===== src/rtl/dds_sched_pkg.sv =====
// dds_sched_pkg: shared state encoding, default field widths and the config validity check
package dds_sched_pkg;

    localparam int DEF_PERIOD_W = 24;
    localparam int DEF_WIDTH_W  = 24;
    localparam int DEF_COUNT_W  = 16;

    typedef enum logic [1:0] {S_IDLE, S_LEAD, S_ON, S_OFF} state_t;

    // A config is usable when the pulse is non-empty and the frame holds lead + pulse + minimum off time.
    // Sums are done 34 bits wide so no field combination can overflow.
    function automatic logic cfg_ok(input logic [31:0] period, input logic [31:0] width,
                                    input logic [31:0] lead, input logic [31:0] min_off);
        return (width != 32'd0) &&
               ({2'b00, period} >= {2'b00, lead} + {2'b00, width} + {2'b00, min_off});
    endfunction

endpackage


===== src/rtl/dds_sync2.sv =====
// dds_sync2: two-flop synchroniser for an asynchronous single-bit input
//   sys_clk : destination clock
//   sys_rst : asynchronous active-low reset, output clears to 0
//   d       : asynchronous input
//   q       : synchronised copy of d, two cycles late
module dds_sync2 (
    input  logic sys_clk,
    input  logic sys_rst,
    input  logic d,
    output logic q
);
    logic meta;

    always_ff @(posedge sys_clk or negedge sys_rst) begin
        if (!sys_rst) {q, meta} <= 2'b00;
        else          {q, meta} <= {meta, d};
    end
endmodule


===== src/rtl/dds_pulse_scheduler.sv =====
// dds_pulse_scheduler: frame sequencer driving AD9910 drctl/osk/drhold with glitch-free config updates
//   sys_clk, sys_rst           : control clock, asynchronous active-low reset
//   cfg_valid/cfg_ready        : config handshake; cfg_period/cfg_width/cfg_count carry the config
//   start, stop                : one-cycle burst start and graceful stop request
//   drover                     : asynchronous DDS ramp-over flag
//   drctl, osk, drhold         : registered DDS controls
//   busy, done, cfg_err        : status; done and cfg_err are one-cycle pulses
//   drover_miss                : sticky, a pulse ended without drover; cleared by a valid start
//   frame_idx                  : 0-based index of the current frame
module dds_pulse_scheduler
    import dds_sched_pkg::*;
#(
    parameter int PERIOD_W    = DEF_PERIOD_W,
    parameter int WIDTH_W     = DEF_WIDTH_W,
    parameter int COUNT_W     = DEF_COUNT_W,
    parameter int LEAD        = 2,
    parameter int MIN_OFF     = 4,
    parameter int HOLD_IN_OFF = 0
) (
    input  logic                sys_clk,
    input  logic                sys_rst,
    input  logic                cfg_valid,
    output logic                cfg_ready,
    input  logic [PERIOD_W-1:0] cfg_period,
    input  logic [WIDTH_W-1:0]  cfg_width,
    input  logic [COUNT_W-1:0]  cfg_count,
    input  logic                start,
    input  logic                stop,
    input  logic                drover,
    output logic                drctl,
    output logic                osk,
    output logic                drhold,
    output logic                busy,
    output logic                done,
    output logic                cfg_err,
    output logic                drover_miss,
    output logic [COUNT_W-1:0]  frame_idx
);
    state_t state, state_nx;
    logic [PERIOD_W-1:0] fc, fc_nx, act_period, act_period_nx, shd_period;
    logic [WIDTH_W-1:0]  act_width, act_width_nx, shd_width;
    logic [COUNT_W-1:0]  act_count, act_count_nx, shd_count, frame_idx_nx;
    logic shd_full, shd_full_nx, stop_pend, stop_pend_nx, seen, seen_nx;
    logic miss_nx, done_nx, err_nx;
    logic drover_s, acc, in_ok, shd_ok, act_ok, last_lead, last_on, boundary, shd_apply;

    dds_sync2 u_sync (.sys_clk(sys_clk), .sys_rst(sys_rst), .d(drover), .q(drover_s));

    assign cfg_ready = !shd_full;
    assign acc       = cfg_valid && !shd_full;
    assign in_ok     = cfg_ok(32'(cfg_period), 32'(cfg_width), LEAD, MIN_OFF);
    assign shd_ok    = cfg_ok(32'(shd_period), 32'(shd_width), LEAD, MIN_OFF);
    assign act_ok    = cfg_ok(32'(act_period), 32'(act_width), LEAD, MIN_OFF);
    assign last_lead = 32'(fc) == LEAD - 1;
    assign last_on   = 32'(fc) == LEAD + 32'(act_width) - 1;
    assign boundary  = state == S_OFF && fc == act_period - 1'b1;
    // The shadow drains at every frame boundary, and in IDLE if a config slipped in on the final boundary.
    assign shd_apply = shd_full && (boundary || state == S_IDLE);

    always_ff @(posedge sys_clk or negedge sys_rst) begin
        if (!sys_rst) state <= S_IDLE;
        else          state <= state_nx;
    end

    always_comb begin
        state_nx      = state;
        fc_nx         = fc + 1'b1;
        frame_idx_nx  = frame_idx;
        seen_nx       = seen;
        miss_nx       = drover_miss;
        stop_pend_nx  = stop_pend || (stop && state != S_IDLE);
        shd_full_nx   = shd_full || (acc && state != S_IDLE);
        done_nx       = 1'b0;
        err_nx        = 1'b0;
        act_period_nx = act_period;
        act_width_nx  = act_width;
        act_count_nx  = act_count;
        if (shd_apply) begin
            shd_full_nx = 1'b0;
            if (shd_ok) {act_period_nx, act_width_nx, act_count_nx} = {shd_period, shd_width, shd_count};
            else        err_nx = 1'b1;
        end else if (acc && state == S_IDLE) begin
            if (in_ok) {act_period_nx, act_width_nx, act_count_nx} = {cfg_period, cfg_width, cfg_count};
            else       err_nx = 1'b1;
        end
        case (state)
            S_IDLE: begin
                fc_nx = '0;
                if (start && !stop) begin
                    if (act_ok) begin
                        state_nx     = S_LEAD;
                        frame_idx_nx = '0;
                        seen_nx      = 1'b0;
                        miss_nx      = 1'b0;
                        stop_pend_nx = 1'b0;
                    end else begin
                        err_nx = 1'b1;
                    end
                end
            end
            S_LEAD: if (last_lead) state_nx = S_ON;
            S_ON: begin
                seen_nx = seen || drover_s;
                if (last_on) begin
                    state_nx = S_OFF;
                    miss_nx  = drover_miss || !seen_nx;
                end
            end
            S_OFF: if (boundary) begin
                fc_nx   = '0;
                seen_nx = 1'b0;
                // A stop raised on the last cycle still belongs to this frame.
                if ((act_count != '0 && frame_idx + 1'b1 == act_count) || stop_pend || stop) begin
                    state_nx     = S_IDLE;
                    done_nx      = 1'b1;
                    stop_pend_nx = 1'b0;
                end else begin
                    state_nx     = S_LEAD;
                    frame_idx_nx = frame_idx + 1'b1;
                end
            end
            default: state_nx = S_IDLE;
        endcase
    end

    always_ff @(posedge sys_clk or negedge sys_rst) begin
        if (!sys_rst) begin
            fc          <= '0;
            frame_idx   <= '0;
            act_period  <= '0;
            act_width   <= '0;
            act_count   <= '0;
            shd_period  <= '0;
            shd_width   <= '0;
            shd_count   <= '0;
            shd_full    <= 1'b0;
            stop_pend   <= 1'b0;
            seen        <= 1'b0;
            drover_miss <= 1'b0;
            done        <= 1'b0;
            cfg_err     <= 1'b0;
            drctl       <= 1'b0;
            osk         <= 1'b0;
            drhold      <= 1'b0;
            busy        <= 1'b0;
        end else begin
            fc          <= fc_nx;
            frame_idx   <= frame_idx_nx;
            act_period  <= act_period_nx;
            act_width   <= act_width_nx;
            act_count   <= act_count_nx;
            shd_full    <= shd_full_nx;
            stop_pend   <= stop_pend_nx;
            seen        <= seen_nx;
            drover_miss <= miss_nx;
            done        <= done_nx;
            cfg_err     <= err_nx;
            if (acc && state != S_IDLE) {shd_period, shd_width, shd_count} <= {cfg_period, cfg_width, cfg_count};
            // Outputs decode the next state so every DDS line comes straight from a flop.
            drctl       <= state_nx == S_LEAD || state_nx == S_ON;
            osk         <= state_nx == S_ON;
            drhold      <= HOLD_IN_OFF != 0 && state_nx == S_OFF;
            busy        <= state_nx != S_IDLE;
        end
    end
endmodule


===== config.mk =====
export PLATFORM = asap7
export DESIGN_NAME = dds_pulse_scheduler
export DESIGN_NICKNAME = d
export VERILOG_FILES = /design/src/rtl/dds_sched_pkg.sv /design/src/rtl/dds_sync2.sv /design/src/rtl/dds_pulse_scheduler.sv
export SDC_FILE = /design/constraint.sdc
export NUM_CORES = 1
export LEC_CHECK = 0
export BUFFER_PORTS_ARGS = -buffer_cell BUFx2_ASAP7_75t_R
export CELL_PAD_IN_SITES_DETAIL_PLACEMENT = 1
export CELL_PAD_IN_SITES_GLOBAL_PLACEMENT = 1
export CORE_ASPECT_RATIO = 1.4
export CORE_UTILIZATION = 46
export CORNER = BC
export CTS_CLUSTER_DIAMETER = 50
export DETAILED_ROUTE_END_ITERATION = 10
export PLACE_DENSITY_LB_ADDON = 0.12
export SLEW_MARGIN = 15
export SYNTH_ARGS = -nofsm -noshare
export SYNTH_HDL_FRONTEND = slang
export SYNTH_SLANG_ARGS = --single-unit
export TNS_END_PERCENT = 20

===== constraint.sdc =====
# times in ps, capacitances in fF
create_clock -name sys_clk -period 390 [get_ports sys_clk]
set_input_delay 0 -clock sys_clk [delete_from_list [all_inputs] [get_ports sys_clk]]
set_output_delay 0 -clock sys_clk [all_outputs]
set_load 2 [all_outputs]

Word-level counts from Yosys, hierarchy flattened
Cells that the tools add are included.
W data, S select, Z words.
{"block": "op_classes", "order_cmp": 3, "addsub": 11, "n_mux": 48, "reduce_logical": 38, "n_eq_ne": 15}
{"cell": "$mux W24", "n": 9}
{"cell": "$mux W16", "n": 8}
{"cell": "$add A2 B24 Y25 const A", "n": 4}
{"cell": "$add A25 B3 Y26 const B", "n": 3}
{"cell": "$ge A24 B26 Y1", "n": 3}
{"cell": "$reduce_bool A24 Y1", "n": 3}
{"cell": "$pmux W24 S2", "n": 1}
{"cell": "$eq A24 B32 Y1", "n": 1}
{"cell": "$pmux W16 S2", "n": 1}
{"cell": "$sub A25 B1 Y26 const B", "n": 1}
{"cell": "$add A24 B1 Y24 const B", "n": 1}
{"cell": "$eq A24 B1 Y1 const B", "n": 1}
{"cell": "$eq A24 B24 Y1", "n": 1}
{"cell": "$sub A24 B1 Y24 const B", "n": 1}
{"cell": "$mux W1", "n": 20}
{"cell": "$add A16 B1 Y16 const B", "n": 1}
{"cell": "$eq A16 B16 Y1", "n": 1}
{"cell": "$reduce_bool A16 Y1", "n": 1}
{"cell": "$reduce_bool A2 Y1", "n": 6}
{"cell": "$logic_and A1 B1 Y1", "n": 11}
{"cell": "$mux W2", "n": 5}
{"cell": "$ne A2 B2 Y1 const B", "n": 5}
{"cell": "$logic_or A1 B1 Y1", "n": 8}
{"cell": "$pmux W2 S4", "n": 1}
{"cell": "11 further kinds", "n": 18}
{"block": "word_totals", "elab_cells": 135, "inputBits": 70, "reg_bits": 181}

Logic depth before layout (Yosys ltp)
Gate-level depths: netlist of run 1.
{"block": "logic_depth", "ltp_word": 10, "depth_mapped": 16, "ltp_nobuf": 11}

Cells and area by module
Synthesis of run 1 repeated with hierarchy kept, for this count alone.
{"block": "hier_totals", "cells_unflattened": 1848, "area_unflattened_um2": 229.795}
{"module": "dds_pulse_scheduler", "area_each_um2": 228.848, "n_inst": 1, "cells_each": 1843, "seq_area_each_um2": 67.855}
{"module": "dds_sync2", "area_each_um2": 0.948, "n_inst": 1, "cells_each": 5, "seq_area_each_um2": 0.758}

Worst setup path after synthesis of run 1
Ideal clock, no wire load.
{"block": "synth_timing", "path_kind": "reg2reg", "startpoint": "register fc[1]", "endpoint": "register fc[23]", "setup_ps": 14.6, "stages_incl_launch_ff": 13, "slack_ps": 8.6, "t_arrival_ps": 366.8, "path_cell_list": "DFFASRHQNx1 > BUFx6f > OR5x1 > OR4x1 > OR4x1 > OR3x1 > OR2x2 > OR3x1 > OR2x2 > OR3x1 > OR3x1 > XOR2x2 > AND2x4"}
{"block": "synth_via", "elab_chain_len": 4}
{"element": "start, declared", "line_no": "dds_pulse_scheduler.sv:40", "source": "logic [PERIOD_W-1:0] fc, fc_nx, act_period, act_period_nx, shd_period;"}
{"element": "start signal, assigned", "line_no": "dds_pulse_scheduler.sv:147", "source": "fc <= fc_nx;"}
{"element": "parallel branches: the longest is 3 deep, another holds $add A24 B1 Y24"}
{"element": "$pmux W24 S2 (*)", "line_no": "dds_pulse_scheduler.sv:86", "source": "case (state)"}
{"element": "net fc_nx[23]", "line_no": "dds_pulse_scheduler.sv:40"}
Mark *: on every way through the listed nets, which the timed path passes.
A chain may end at the register's enable or synchronous reset.

Final worst setup path of run 1
{"block": "layout_timing", "startpoint": "register shd_width[11]", "endpoint": "register act_count[15]"}
{"block": "layout_via", "elab_chain_len": 6}
{"element": "start, declared", "line_no": "dds_pulse_scheduler.sv:41", "source": "logic [WIDTH_W-1:0] act_width, act_width_nx, shd_width;"}
{"element": "start signal, assigned", "line_no": "dds_pulse_scheduler.sv:158", "source": "if (acc && state != S_IDLE) {shd_period, shd_width, shd_count} <= {cfg_period, cfg_width, cfg_count};"}
{"element": "$add A2 B24 Y25", "line_no": "dds_sched_pkg.sv:15", "source": "({2'b00, period} >= {2'b00, lead} + {2'b00, width} + {2'b00, min_off});"}
{"element": "$add A25 B3 Y26", "line_no": "dds_sched_pkg.sv:15"}
{"element": "$ge A24 B26 Y1", "line_no": "dds_sched_pkg.sv:15"}
{"element": "$logic_and A1 B1 Y1 (*)", "line_no": "dds_sched_pkg.sv:14", "source": "return (width != 32'd0) &&"}
{"element": "$ne A2 B2 Y1 (no line) (*)"}
{"element": "$reduce_and A3 Y1 (no line) (*)"}
{"element": "end signal, assigned", "line_no": "dds_pulse_scheduler.sv:151", "source": "act_count <= act_count_nx;"}
{"element": "end, declared", "line_no": "dds_pulse_scheduler.sv:42", "source": "logic [COUNT_W-1:0] act_count, act_count_nx, shd_count, frame_idx_nx;"}
Mark *: on every way between the ends. The rest lies on a longest branch, timed or not.

==> summary.txt, run 1 <==
worst slew pin tran: 194.5 ps
H-tree levels: 4
synth unique cells: 55
critical path peak fanout: 28
Die ar.: 598.0 sq um
area leader, netlist: DFFASRHQNx1
gpl congestion: 0.5860
remaining antenna violation count: 0
Final setup viols: 0
IO Count: 94
Vias/cell: 7.452
M4 WL post-DR: 381 um
crit path time final: 387.1 ps
layout cell share with drive strength beyond 1: 43.82%
number of global-route vias before repair: 17950
critical path class: reg -> reg
crit path DAT: 444 ps
DRC: 0
synthesized instance count: 1755
Post-synth top flop: DFFASRHQNx1
count of pins over their slew limit: 0
Mapped Area: 231.4 sq um
maxcap violations: 0
CTS tree: built
PD cells: 8991 nW/um^2
Seq cells post-synth: 181
# nets final: 2419
Final TNS setup: 0 ps
Worst slew margin: 39.22%
max frequency: 2584 MHz
DR WL M3: 3589 um
Clock Latency Late Sink: 66 ps
Synth top area share: 29.65%
crit start category: flip-flop
initial core utilization: 46.75%
1st-iter DRT viols: 410
Avg WL per Cell: 2.494 um
Pre-antenna DRT Iters: 4
ys async rst share: 100.0%
CTS Buf Count: 17
global-route wire length before repair: 9741 um
WP data required: 447 ps
skew final: 7.939 ps
# diodes: 0
GR Overflow Total: 0
status: complete, no violations
final hold vios: 0
Peak supply drop: 4.181 mV
leakage: 180.8 nW
Routed WL: 6375 um
Worst setup EP type: flip-flop
Seq/Total Area, Yosys: 29.65%
Post-DP HPWL: 4496 um
CORE AREA: 495.0 sq um
largest net degree at the start of global routing: 63
Vias: 19050
type of the worst min-delay path: in -> reg
clk buf depth: 2
IO buf count: 92
smallest hold slack: 3.869 ps
Root Buffer: BUFx8
CTS sink cnt: 181
Total Routing Usage GR: 12.82%
post-layout util: 57.23%
Row Count: 97
Reg clk slew, reported paths: 12 ps
DRT M2 WL: 2246 um
Area contributors post-synth: DFFASRHQNx1 (30%), XNOR2x2 (7.3%), AO21x1 (5.7%)
Syn Area/Cell: 0.1319 sq um
Die H: 28.54 um
final instance count without filler cells: 2556
Final period util: 99.24%
placed insts: 2202
Area growth syn-to-layout: 22.41%
die width: 20.96 um
Synth warnings: 1
cell type report:
| cell class | instances | area, sq um |
|---|---|---|
| fillers | 3707 | 211.7 |
| inverters | 134 | 5.861 |
| multi-input cells | 1298 | 144.6 |
| repair buffers | 535 | 41.87 |
| tie cells | 182 | 7.961 |
| clock inverters | 15 | 3.383 |
| clock buffers | 17 | 5.307 |
| well taps | 194 | 5.657 |
| flip-flops and latches | 181 | 68.61 |
stage by stage:
stage / instance area [sq um] / power [mW] / worst slack, ps
after floorplan: 239.3 / 1.473 / 8.631
after global placement: 250.6 / 1.580 / 12.71
after detailed placement: 250.6 / 1.592 / 9.129
after CTS: 282.0 / 2.525 / 5.965
after global routing: 283.3 / 2.616 / -2.239
final: 283.3 / 2.547 / 2.946
worst max-delay path: stages (launching register included):
cell,delay (ps)
DFFASRHQNx1,45
OR4x2,37
BUFx6f,16
OR3x2,29
OR4x1,29
XOR2x2,28
AOI221x1,20
AND2x2,22
OR4x1,25
OA21x2,22
NAND3x2,27
NAND2x2,16
BUFx12f,18
AO21x2,28
Yosys cell counts (20+ instances only):
library cell,number
DFFASRHQNx1,181
AO21x1,152
INVx1,134
NOR2x1,131
AND3x1,116
BUFx2,106
XNOR2x2,105
NAND2x1,79
OA21x2,77
OR3x1,60
XOR2x2,60
OR4x1,55
OR2x2,54
AOI21x1,52
AND2x2,49
AND4x1,49
AND3x4,29
AO21x2,27
AND5x1,25
OAI21x1,23
OR5x1,21
OA211x2,20
layout by cell type (no fill, tap or decap), types with 25 or more instances in the layout:
master and n:
OR3x1 59, OA21x2 77, AOI21x1 52, OR4x1 54, BUFx2 403, DFFASRHQNx1 181, AND4x1 49, AND2x2 49
NOR2x1 131, AND5x1 25, NAND2x1 79, OR2x2 53, AO21x2 27, INVx1 134, AO21x1 152, XOR2x2 60
TIEHIx1 181, XNOR2x2 105, AND3x4 30, AND3x1 114, BUFx3 119
registers in the layout, summed over array words and instances, names as in the netlist:
name and count:
shd_full 1, busy 1, drover_miss 1, shd_width 24
cfg_err 1, u_sync.q 1, act_width 24, frame_idx 16
u_sync.meta 1, act_count 16, drctl 1, shd_count 16
stop_pend 1, state 2, fc 24, shd_period 24
osk 1, done 1, seen 1, act_period 24
final timing paths:
path / start / end / slack, ps / cells after the start
max: shd_width[11]$_DFFE_PN0P_ / act_count[15]$_DFFE_PN0P_ / 3 / 13
min: cfg_period[11] / shd_period[11]$_DFFE_PN0P_ / 4 / 6
max reg2reg: shd_width[11]$_DFFE_PN0P_ / act_count[15]$_DFFE_PN0P_ / 3 / 13
min reg2reg: u_sync.meta$_DFF_PN0_ / u_sync.q$_DFF_PN0_ / 32 / 1
max in group asynchronous: sys_rst / shd_period[20]$_DFFE_PN0P_ / 314 / 6
min in group asynchronous: sys_rst / act_period[4]$_DFFE_PN0P_ / 5 / 6
layer usage:
layer	vias up	part of all wire, %	track usage [%]
M7	-	0	0
M6	0	0	0
M5	0	2.5	2.852
M4	122	6.0	1.858
M3	917	56	29.89
M2	10860	35	26.88
M1	7149	-	-
logic make-up (layout without fill, tap and decap cells):
kind of cell	after synthesis	count (layout)	synth area share, %
and+or+nand+nor	692	692	29.68
other	2	182	0.03780
adders and majority gates	10	10	0.5670
buffers and inverters	274	701	7.901
AOI/OAI and AO/OA	429	429	20.58
xor gates and xnor gates	167	167	11.59
DFF	181	181	29.65
report_power, final:
group	leakage [nW]	switching, mW	internal [mW]	total (mW)
clock network	6.88	0.360	0.430	0.790
logic	153	0.419	0.544	0.963
registers	20.7	0.126	0.668	0.794
repair_timing:
action                     in CTS  in global routing
setup endpoints to repair       0                 33
gates resized for setup         0                  9
setup buffers                   0                 10
hold buffers                  311                  1
hold endpoints to repair      185                  1
Note: power is estimated with default switching activity, not from simulation.
==> inputs of run 2 (changes only) <==
- CTS_BUF_LIST: default -> BUFx8_ASAP7_75t_R
==> summary.txt, run 2 (synthesized netlist as in run 1, its figures left out) <==
Root Buffer: BUFx8 (unchanged)
Worst setup EP type: flip-flop (unchanged)
Worst Reg-to-Reg Cells: 13 (unchanged)
Pre-antenna DRT Iters: 4 (unchanged)
crit path time final: 387.6 ps (was 387.1 ps)
Buf/Inv on CP: 2 (unchanged)
status: complete, no violations (unchanged)
leakage: 175.0 nW (was 180.8 nW)
most frequent cell on the critical path: OR4x2 (was OR4x1)
# nets final: 2364 (was 2419)
Reg clk slew, reported paths: 17 ps (was 12 ps)
CORE AREA: 495.0 sq um (unchanged)
Post-DP HPWL: 4496 um (unchanged)
final instance count without filler cells: 2501 (was 2556)
IO buf count: 92 (unchanged)
PD cells: 8282 nW/um^2 (was 8991 nW/um^2)
critical path class: reg -> reg (unchanged)
Vias: 18630 (was 19050)
worst slew pin tran: 197.4 ps (was 194.5 ps)
crit path DAT: 427 ps (was 444 ps)
final hold vios: 0 (unchanged)
Worst path top cell family by delay: simple AND/OR/NAND/NOR gates (unchanged)
Die H: 28.54 um (unchanged)
CTS sink cnt: 181 (unchanged)
clk buf depth: 2 (unchanged)
placed insts: 2202 (unchanged)
CP Cell Sequence: OR4x2 -> OR4x2 -> BUFx3 -> OR4x1 -> OR3x1 -> AO21x1 -> NAND3x1 -> OA31x2 -> OA21x2 -> NAND3x2 -> NAND2x2 -> BUFx12f -> AO21x2 (was OR4x2 -> BUFx6f -> OR3x2 -> OR4x1 -> XOR2x2 -> AOI221x1 -> AND2x2 -> OR4x1 -> OA21x2 -> NAND3x2 -> NAND2x2 -> BUFx12f -> AO21x2)
reg-to-reg endpoint: act_count[12]$_DFFE_PN0P_ (was act_count[15]$_DFFE_PN0P_)
reg-to-reg slack, setup: 2 ps (was 3 ps)
largest net degree at the start of global routing: 63 (unchanged)
setup slack after layout: 2.374 ps (was 2.946 ps)
Final setup viols: 0 (unchanged)
remaining antenna violation count: 0 (unchanged)
Row Count: 97 (unchanged)
# diodes: 0 (unchanged)
type of the worst min-delay path: in -> async (was in -> reg)
critical path peak fanout: 28 (unchanged)
crit start category: flip-flop (unchanged)
Total Routing Usage GR: 12.42% (was 12.82%)
DRC: 0 (unchanged)
Vias/cell: 7.448 (was 7.452)
count of pins over their slew limit: 0 (unchanged)
Peak supply drop: 2.608 mV (was 4.181 mV)
IO Count: 94 (unchanged)
global-route wire length before repair: 9473 um (was 9741 um)
die width: 20.96 um (unchanged)
number of global-route vias before repair: 17570 (was 17950)
Final period util: 99.39% (was 99.24%)
most frequent cells in the layout: BUFx2 (351), DFFASRHQNx1 (181), TIEHIx1 (181), AO21x1 (152), INVx1 (134) (was BUFx2 (403), DFFASRHQNx1 (181), TIEHIx1 (181), AO21x1 (152), INVx1 (134))
Final Instance Area: 276.8 sq um (was 283.3 sq um)
DP Area: 250.6 sq um (unchanged)
r2r startpoint: shd_width[11]$_DFFE_PN0P_ (unchanged)
CP peak stage delay: 45 ps (about the same)
layout cell share with drive strength beyond 1: 42.44% (was 43.82%)
WP data required: 429 ps (was 447 ps)
gpl congestion: 0.5860 (unchanged)
Area growth syn-to-layout: 19.62% (was 22.41%)
maxcap violations: 0 (unchanged)
Die ar.: 598.0 sq um (unchanged)
Worst slew margin: 38.31% (was 39.22%)
Post-Place Worst Slack: 9.129 ps (unchanged)
CTS Buf Count: 17 (unchanged)
initial core utilization: 46.75% (unchanged)
skew final: 5.904 ps (was 7.939 ps)
Clock Latency Late Sink: 55 ps (was 66 ps)
CP max stage cell: DFFASRHQNx1 (unchanged)
Routed WL: 6146 um (was 6375 um)
GR Overflow Total: 0 (unchanged)
commonest non-fill, non-tap cell in the layout: BUFx2 (unchanged)
Avg WL per Cell: 2.457 um (was 2.494 um)
1st-iter DRT viols: 408 (was 410)
smallest hold slack: 1.480 ps (was 3.869 ps)
H-tree levels: 4 (unchanged)
max frequency: 2580 MHz (was 2584 MHz)
CTS tree: built (unchanged)
==> run 2: cell count changes in the layout (fill, tap and decap cells not counted), sizes merged <==
cell,delta
BUF,-55
==> run 2: where the power goes <==
part	switching, mW	total, mW	internal (mW)
sequential	0.126	0.791	0.665
clock	0.320	0.555	0.235
combinational	0.412	0.946	0.534
==> run 2: timing repair <==
item	CTS	global route
hold buffers	259	1
resized for setup	0	6
endpoints found under the hold margin	170	4
setup endpoints to repair	0	35
setup buffers	0	7
==> run 2: routing by layer <==
| metal | track usage (%) | routed length (um) | share of wire [%] |
|---|---|---|---|
| M2 | 26.44 | 2222 | 36 |
| M3 | 28.85 | 3451 | 56 |
| M4 | 1.707 | 336 | 5.5 |
| M5 | 2.579 | 134 | 2.2 |
| M6 | 0 | 0 | 0 |
| M7 | 0 | 0 | 0 |
==> run 2: worst reg2reg max path, stage by stage (launching register included) <==
cell and delay [ps]:
DFFASRHQNx1 45, OR4x2 35, OR4x2 37, BUFx3 22, OR4x1 37, OR3x1 25
AO21x1 18, NAND3x1 13, OA31x2 23, OA21x2 21, NAND3x2 18, NAND2x2 22
BUFx12f 18, AO21x2 41
==> run 2: worst max-delay path by stage <==
| stage | startpoint | to | slack [ps] | cells past startpoint |
|---|---|---|---|---|
| finish | shd_width[11]$_DFFE_PN0P_ | act_count[12]$_DFFE_PN0P_ | 2 | 13 |
| global route | shd_width[11]$_DFFE_PN0P_ | act_count[4]$_DFFE_PN0P_ | -1 | 13 |
| CTS | shd_width[11]$_DFFE_PN0P_ | act_period[2]$_DFFE_PN0P_ | 6 | 13 |
| detailed placement | shd_width[11]$_DFFE_PN0P_ | act_count[12]$_DFFE_PN0P_ | 9 | 13 |
| global placement | shd_width[11]$_DFFE_PN0P_ | act_count[14]$_DFFE_PN0P_ | 13 | 13 |
| floorplan | fc[1]$_DFF_PN0_ | fc[23]$_DFF_PN0_ | 9 | 12 |
==> run 2: stage by stage <==
| stage | power [mW] | TNS [ps] | util [%] |
|---|---|---|---|
| floorplan | 1.473 | 0 | - |
| detailed placement | 1.592 | 0 | 50.63 |
| global placement | 1.580 | 0 | 50.63 |
| finish | 2.293 | 0 | 55.92 |
| global route | 2.360 | -14.85 | 55.92 |
| CTS | 2.276 | 0 | 55.73 |
==> run 2: cell type report <==
cell class              count  area [sq um]
well taps                 194         5.657
clock buffers              17         2.974
tie cells                 182         7.961
clock inverters            15         3.383
flip-flops and latches    181         68.61
repair buffers            480         37.76
inverters                 134         5.861
fillers                  3652         218.2
multi-input cells        1298         144.6
==> inputs of run 3 (changes only) <==
- CORE_MARGIN: default -> 0.75
==> summary.txt, run 3 (synthesized netlist as in run 1, its figures left out) <==
Vias: 18480 (was 18630)
Worst path top cell family by delay: simple AND/OR/NAND/NOR gates (unchanged)
RSZ-0062 raised after global routing: true
most frequent cells in the layout: BUFx2 (342), DFFASRHQNx1 (181), TIEHIx1 (181), AO21x1 (152), INVx1 (134) (was BUFx2 (351), DFFASRHQNx1 (181), TIEHIx1 (181), AO21x1 (152), INVx1 (134))
Die ar.: 573.5 sq um (was 598.0 sq um)
clk buf depth: 2 (unchanged)
area of the multi-input gates: 144.7 sq um (was 144.6 sq um)
gpl congestion: 0.5900 (was 0.5860)
1st-iter DRT viols: 412 (was 408)
reg-to-reg slack, setup: 0.3 ps (was 2 ps)
crit path DAT: 428 ps (was 427 ps)
IO buf count: 92 (unchanged)
WP data required: 428 ps (was 429 ps)
GR Overflow Total: 0 (unchanged)
Final Power: 2.249 mW (was 2.293 mW)
worst hold path startpoint: cfg_width[3]
Worst Reg-to-Reg Cells: 13 (unchanged)
Fillers: 3679 (was 3652)
H-tree levels: 4 (unchanged)
Routed WL: 6036 um (was 6146 um)
Root Buffer: BUFx8 (unchanged)
# nets final: 2350 (was 2364)
CTS sink cnt: 181 (unchanged)
Final Instance Area: 275.1 sq um (was 276.8 sq um)
CTS Buf Count: 17 (unchanged)
most frequent cell on the critical path: OR4x1 (was OR4x2)
critical path depth: 13 (unchanged)
die width: 20.46 um (was 20.96 um)
Worst setup EP type: flip-flop (unchanged)
worst slew pin tran: 194.4 ps (was 197.4 ps)
hold depth: 5
global-route wire length before repair: 9366 um (was 9473 um)
r2r startpoint: shd_width[11]$_DFFE_PN0P_ (unchanged)
CTS tree: built (unchanged)
CP Cell Sequence: OR4x2 -> OR4x1 -> BUFx6f -> OR4x1 -> OA21x2 -> AO222x2 -> AND2x4 -> OR4x1 -> OA21x2 -> NAND3x2 -> BUFx10 -> AND3x1 -> AO21x2 (was OR4x2 -> OR4x2 -> BUFx3 -> OR4x1 -> OR3x1 -> AO21x1 -> NAND3x1 -> OA31x2 -> OA21x2 -> NAND3x2 -> NAND2x2 -> BUFx12f -> AO21x2)
status: complete, no violations (unchanged)
Avg WL per Cell: 2.425 um (was 2.457 um)
Vias/cell: 7.424 (was 7.448)
initial core utilization: 46.27% (was 46.75%)
crit path time final: 389.7 ps (was 387.6 ps)
layout cell share with drive strength beyond 1: 42.13% (was 42.44%)
Total Routing Usage GR: 12.82% (was 12.42%)
# diodes: 0 (unchanged)
maxcap violations: 0 (unchanged)
commonest non-fill, non-tap cell in the layout: BUFx2 (unchanged)
Final setup viols: 0 (unchanged)
reg-to-reg endpoint: act_period[1]$_DFFE_PN0P_ (was act_count[12]$_DFFE_PN0P_)
type of the worst min-delay path: in -> reg (was in -> async)
DRC: 0 (unchanged)
PD cells: 8175 nW/um^2 (was 8282 nW/um^2)
Worst slew margin: 39.25% (was 38.31%)
Post-Place Worst Slack: 4.721 ps (was 9.129 ps)
crit start category: flip-flop (unchanged)
Post-DP HPWL: 4440 um (was 4496 um)
DP Area: 251.2 sq um (was 250.6 sq um)
final hold vios: 0 (unchanged)
Peak supply drop: 3.101 mV (was 2.608 mV)
Reg clk slew, reported paths: 18 ps (was 17 ps)
register area: 68.61 sq um (unchanged)
Clock Latency Late Sink: 54 ps (was 55 ps)
setup slack after layout: 0.2870 ps (was 2.374 ps)
CP peak stage delay: 44 ps (was 45 ps)
Area growth syn-to-layout: 18.86% (was 19.62%)
critical path peak fanout: 35 (was 28)
CORE AREA: 500.1 sq um (was 495.0 sq um)
CP max stage cell: DFFASRHQNx1 (unchanged)
Row Count: 98 (was 97)
largest net degree at the start of global routing: 72 (was 63)
Die H: 28.04 um (was 28.54 um)
count of pins over their slew limit: 0 (unchanged)
skew final: 6.243 ps (was 5.904 ps)
Final period util: 99.93% (was 99.39%)
number of global-route vias before repair: 17530 (was 17570)
Buf/Inv on CP: 2 (unchanged)
max frequency: 2566 MHz (was 2580 MHz)
remaining antenna violation count: 0 (unchanged)
Worst Hold End: shd_width[3]$_DFFE_PN0P_
leakage: 174.5 nW (was 175.0 nW)
IO Count: 94 (unchanged)
Final TNS setup: 0 ps (unchanged)
critical path class: reg -> reg (unchanged)
Pre-antenna DRT Iters: 4 (unchanged)
post-layout util: 55.00% (was 55.92%)
[run 3: cell count changes in the layout (fill, tap and decap cells not counted), moves of 2 or more]
cell,change
BUFx12f,-2
BUFx2,-9
BUFx3,-14
BUFx6f,+9
CKINVDCx5p33,+2
CKINVDCx6p67,-3
CKINVDCx8,-3
INVx3,+4
[run 3: worst max-delay path by stage]
stage / start / endpoint / slack (ps)
after floorplan: fc[1]$_DFF_PN0_ / fc[23]$_DFF_PN0_ / 9
after global placement: shd_width[11]$_DFFE_PN0P_ / act_count[7]$_DFFE_PN0P_ / 9
after detailed placement: shd_width[11]$_DFFE_PN0P_ / act_count[10]$_DFFE_PN0P_ / 5
after CTS: shd_width[11]$_DFFE_PN0P_ / act_count[8]$_DFFE_PN0P_ / 1
after global routing: shd_width[11]$_DFFE_PN0P_ / act_period[2]$_DFFE_PN0P_ / -4
final: shd_width[11]$_DFFE_PN0P_ / act_period[1]$_DFFE_PN0P_ / 0.3
[run 3: report_power, final]
| group | switching (mW) | internal [mW] | total, mW |
|---|---|---|---|
| sequential | 0.126 | 0.665 | 0.791 |
| clock | 0.296 | 0.225 | 0.521 |
| combinational | 0.409 | 0.528 | 0.937 |
| total | 0.831 | 1.42 | 2.25 |
[run 3: metrics by stage]
stage / instances / hold slack, ps
floorplan: 1935 / -16.90
global placement: 2205 / 1.478
detailed placement: 2205 / 1.450
CTS: 2488 / 0.1617
global route: 2489 / 0.7619
finish: 2489 / 4.726
[run 3: cell type report]
cell class                      instances  area share [%]
Clock buffer                           17           1.081
Clock inverter                         15          0.8216
Inverter                              134           2.131
Multi-Input combinational cell       1298           52.60
Sequential cell                       181           24.95
Tap cell                              196           2.078
Tie cell                              182           2.894
Timing Repair Buffer                  466           13.45
[run 3: timing repair]
item                                    CTS  global route
gates resized for setup                   0             7
endpoints found under the hold margin   184             0
endpoints found under the setup margin    0            53
hold buffers                            251             0
setup buffers                             0             1
[run 3: worst min-delay path: cells and delay by family]
family | cells | cell delay [ps]
buffers and inverters | 4 | 56
AO/OA/AOI/OAI | 1 | 15
[run 3: routing by layer]
layer  vias up  track usage (%)  routed length [um]
M7           -                0                   0
M6           0                0                   0
M5           0            2.616                 124
M4          78            1.873                 312
M3         766            29.37                3376
M2       10620            27.86                2223
M1        7012                -                   -
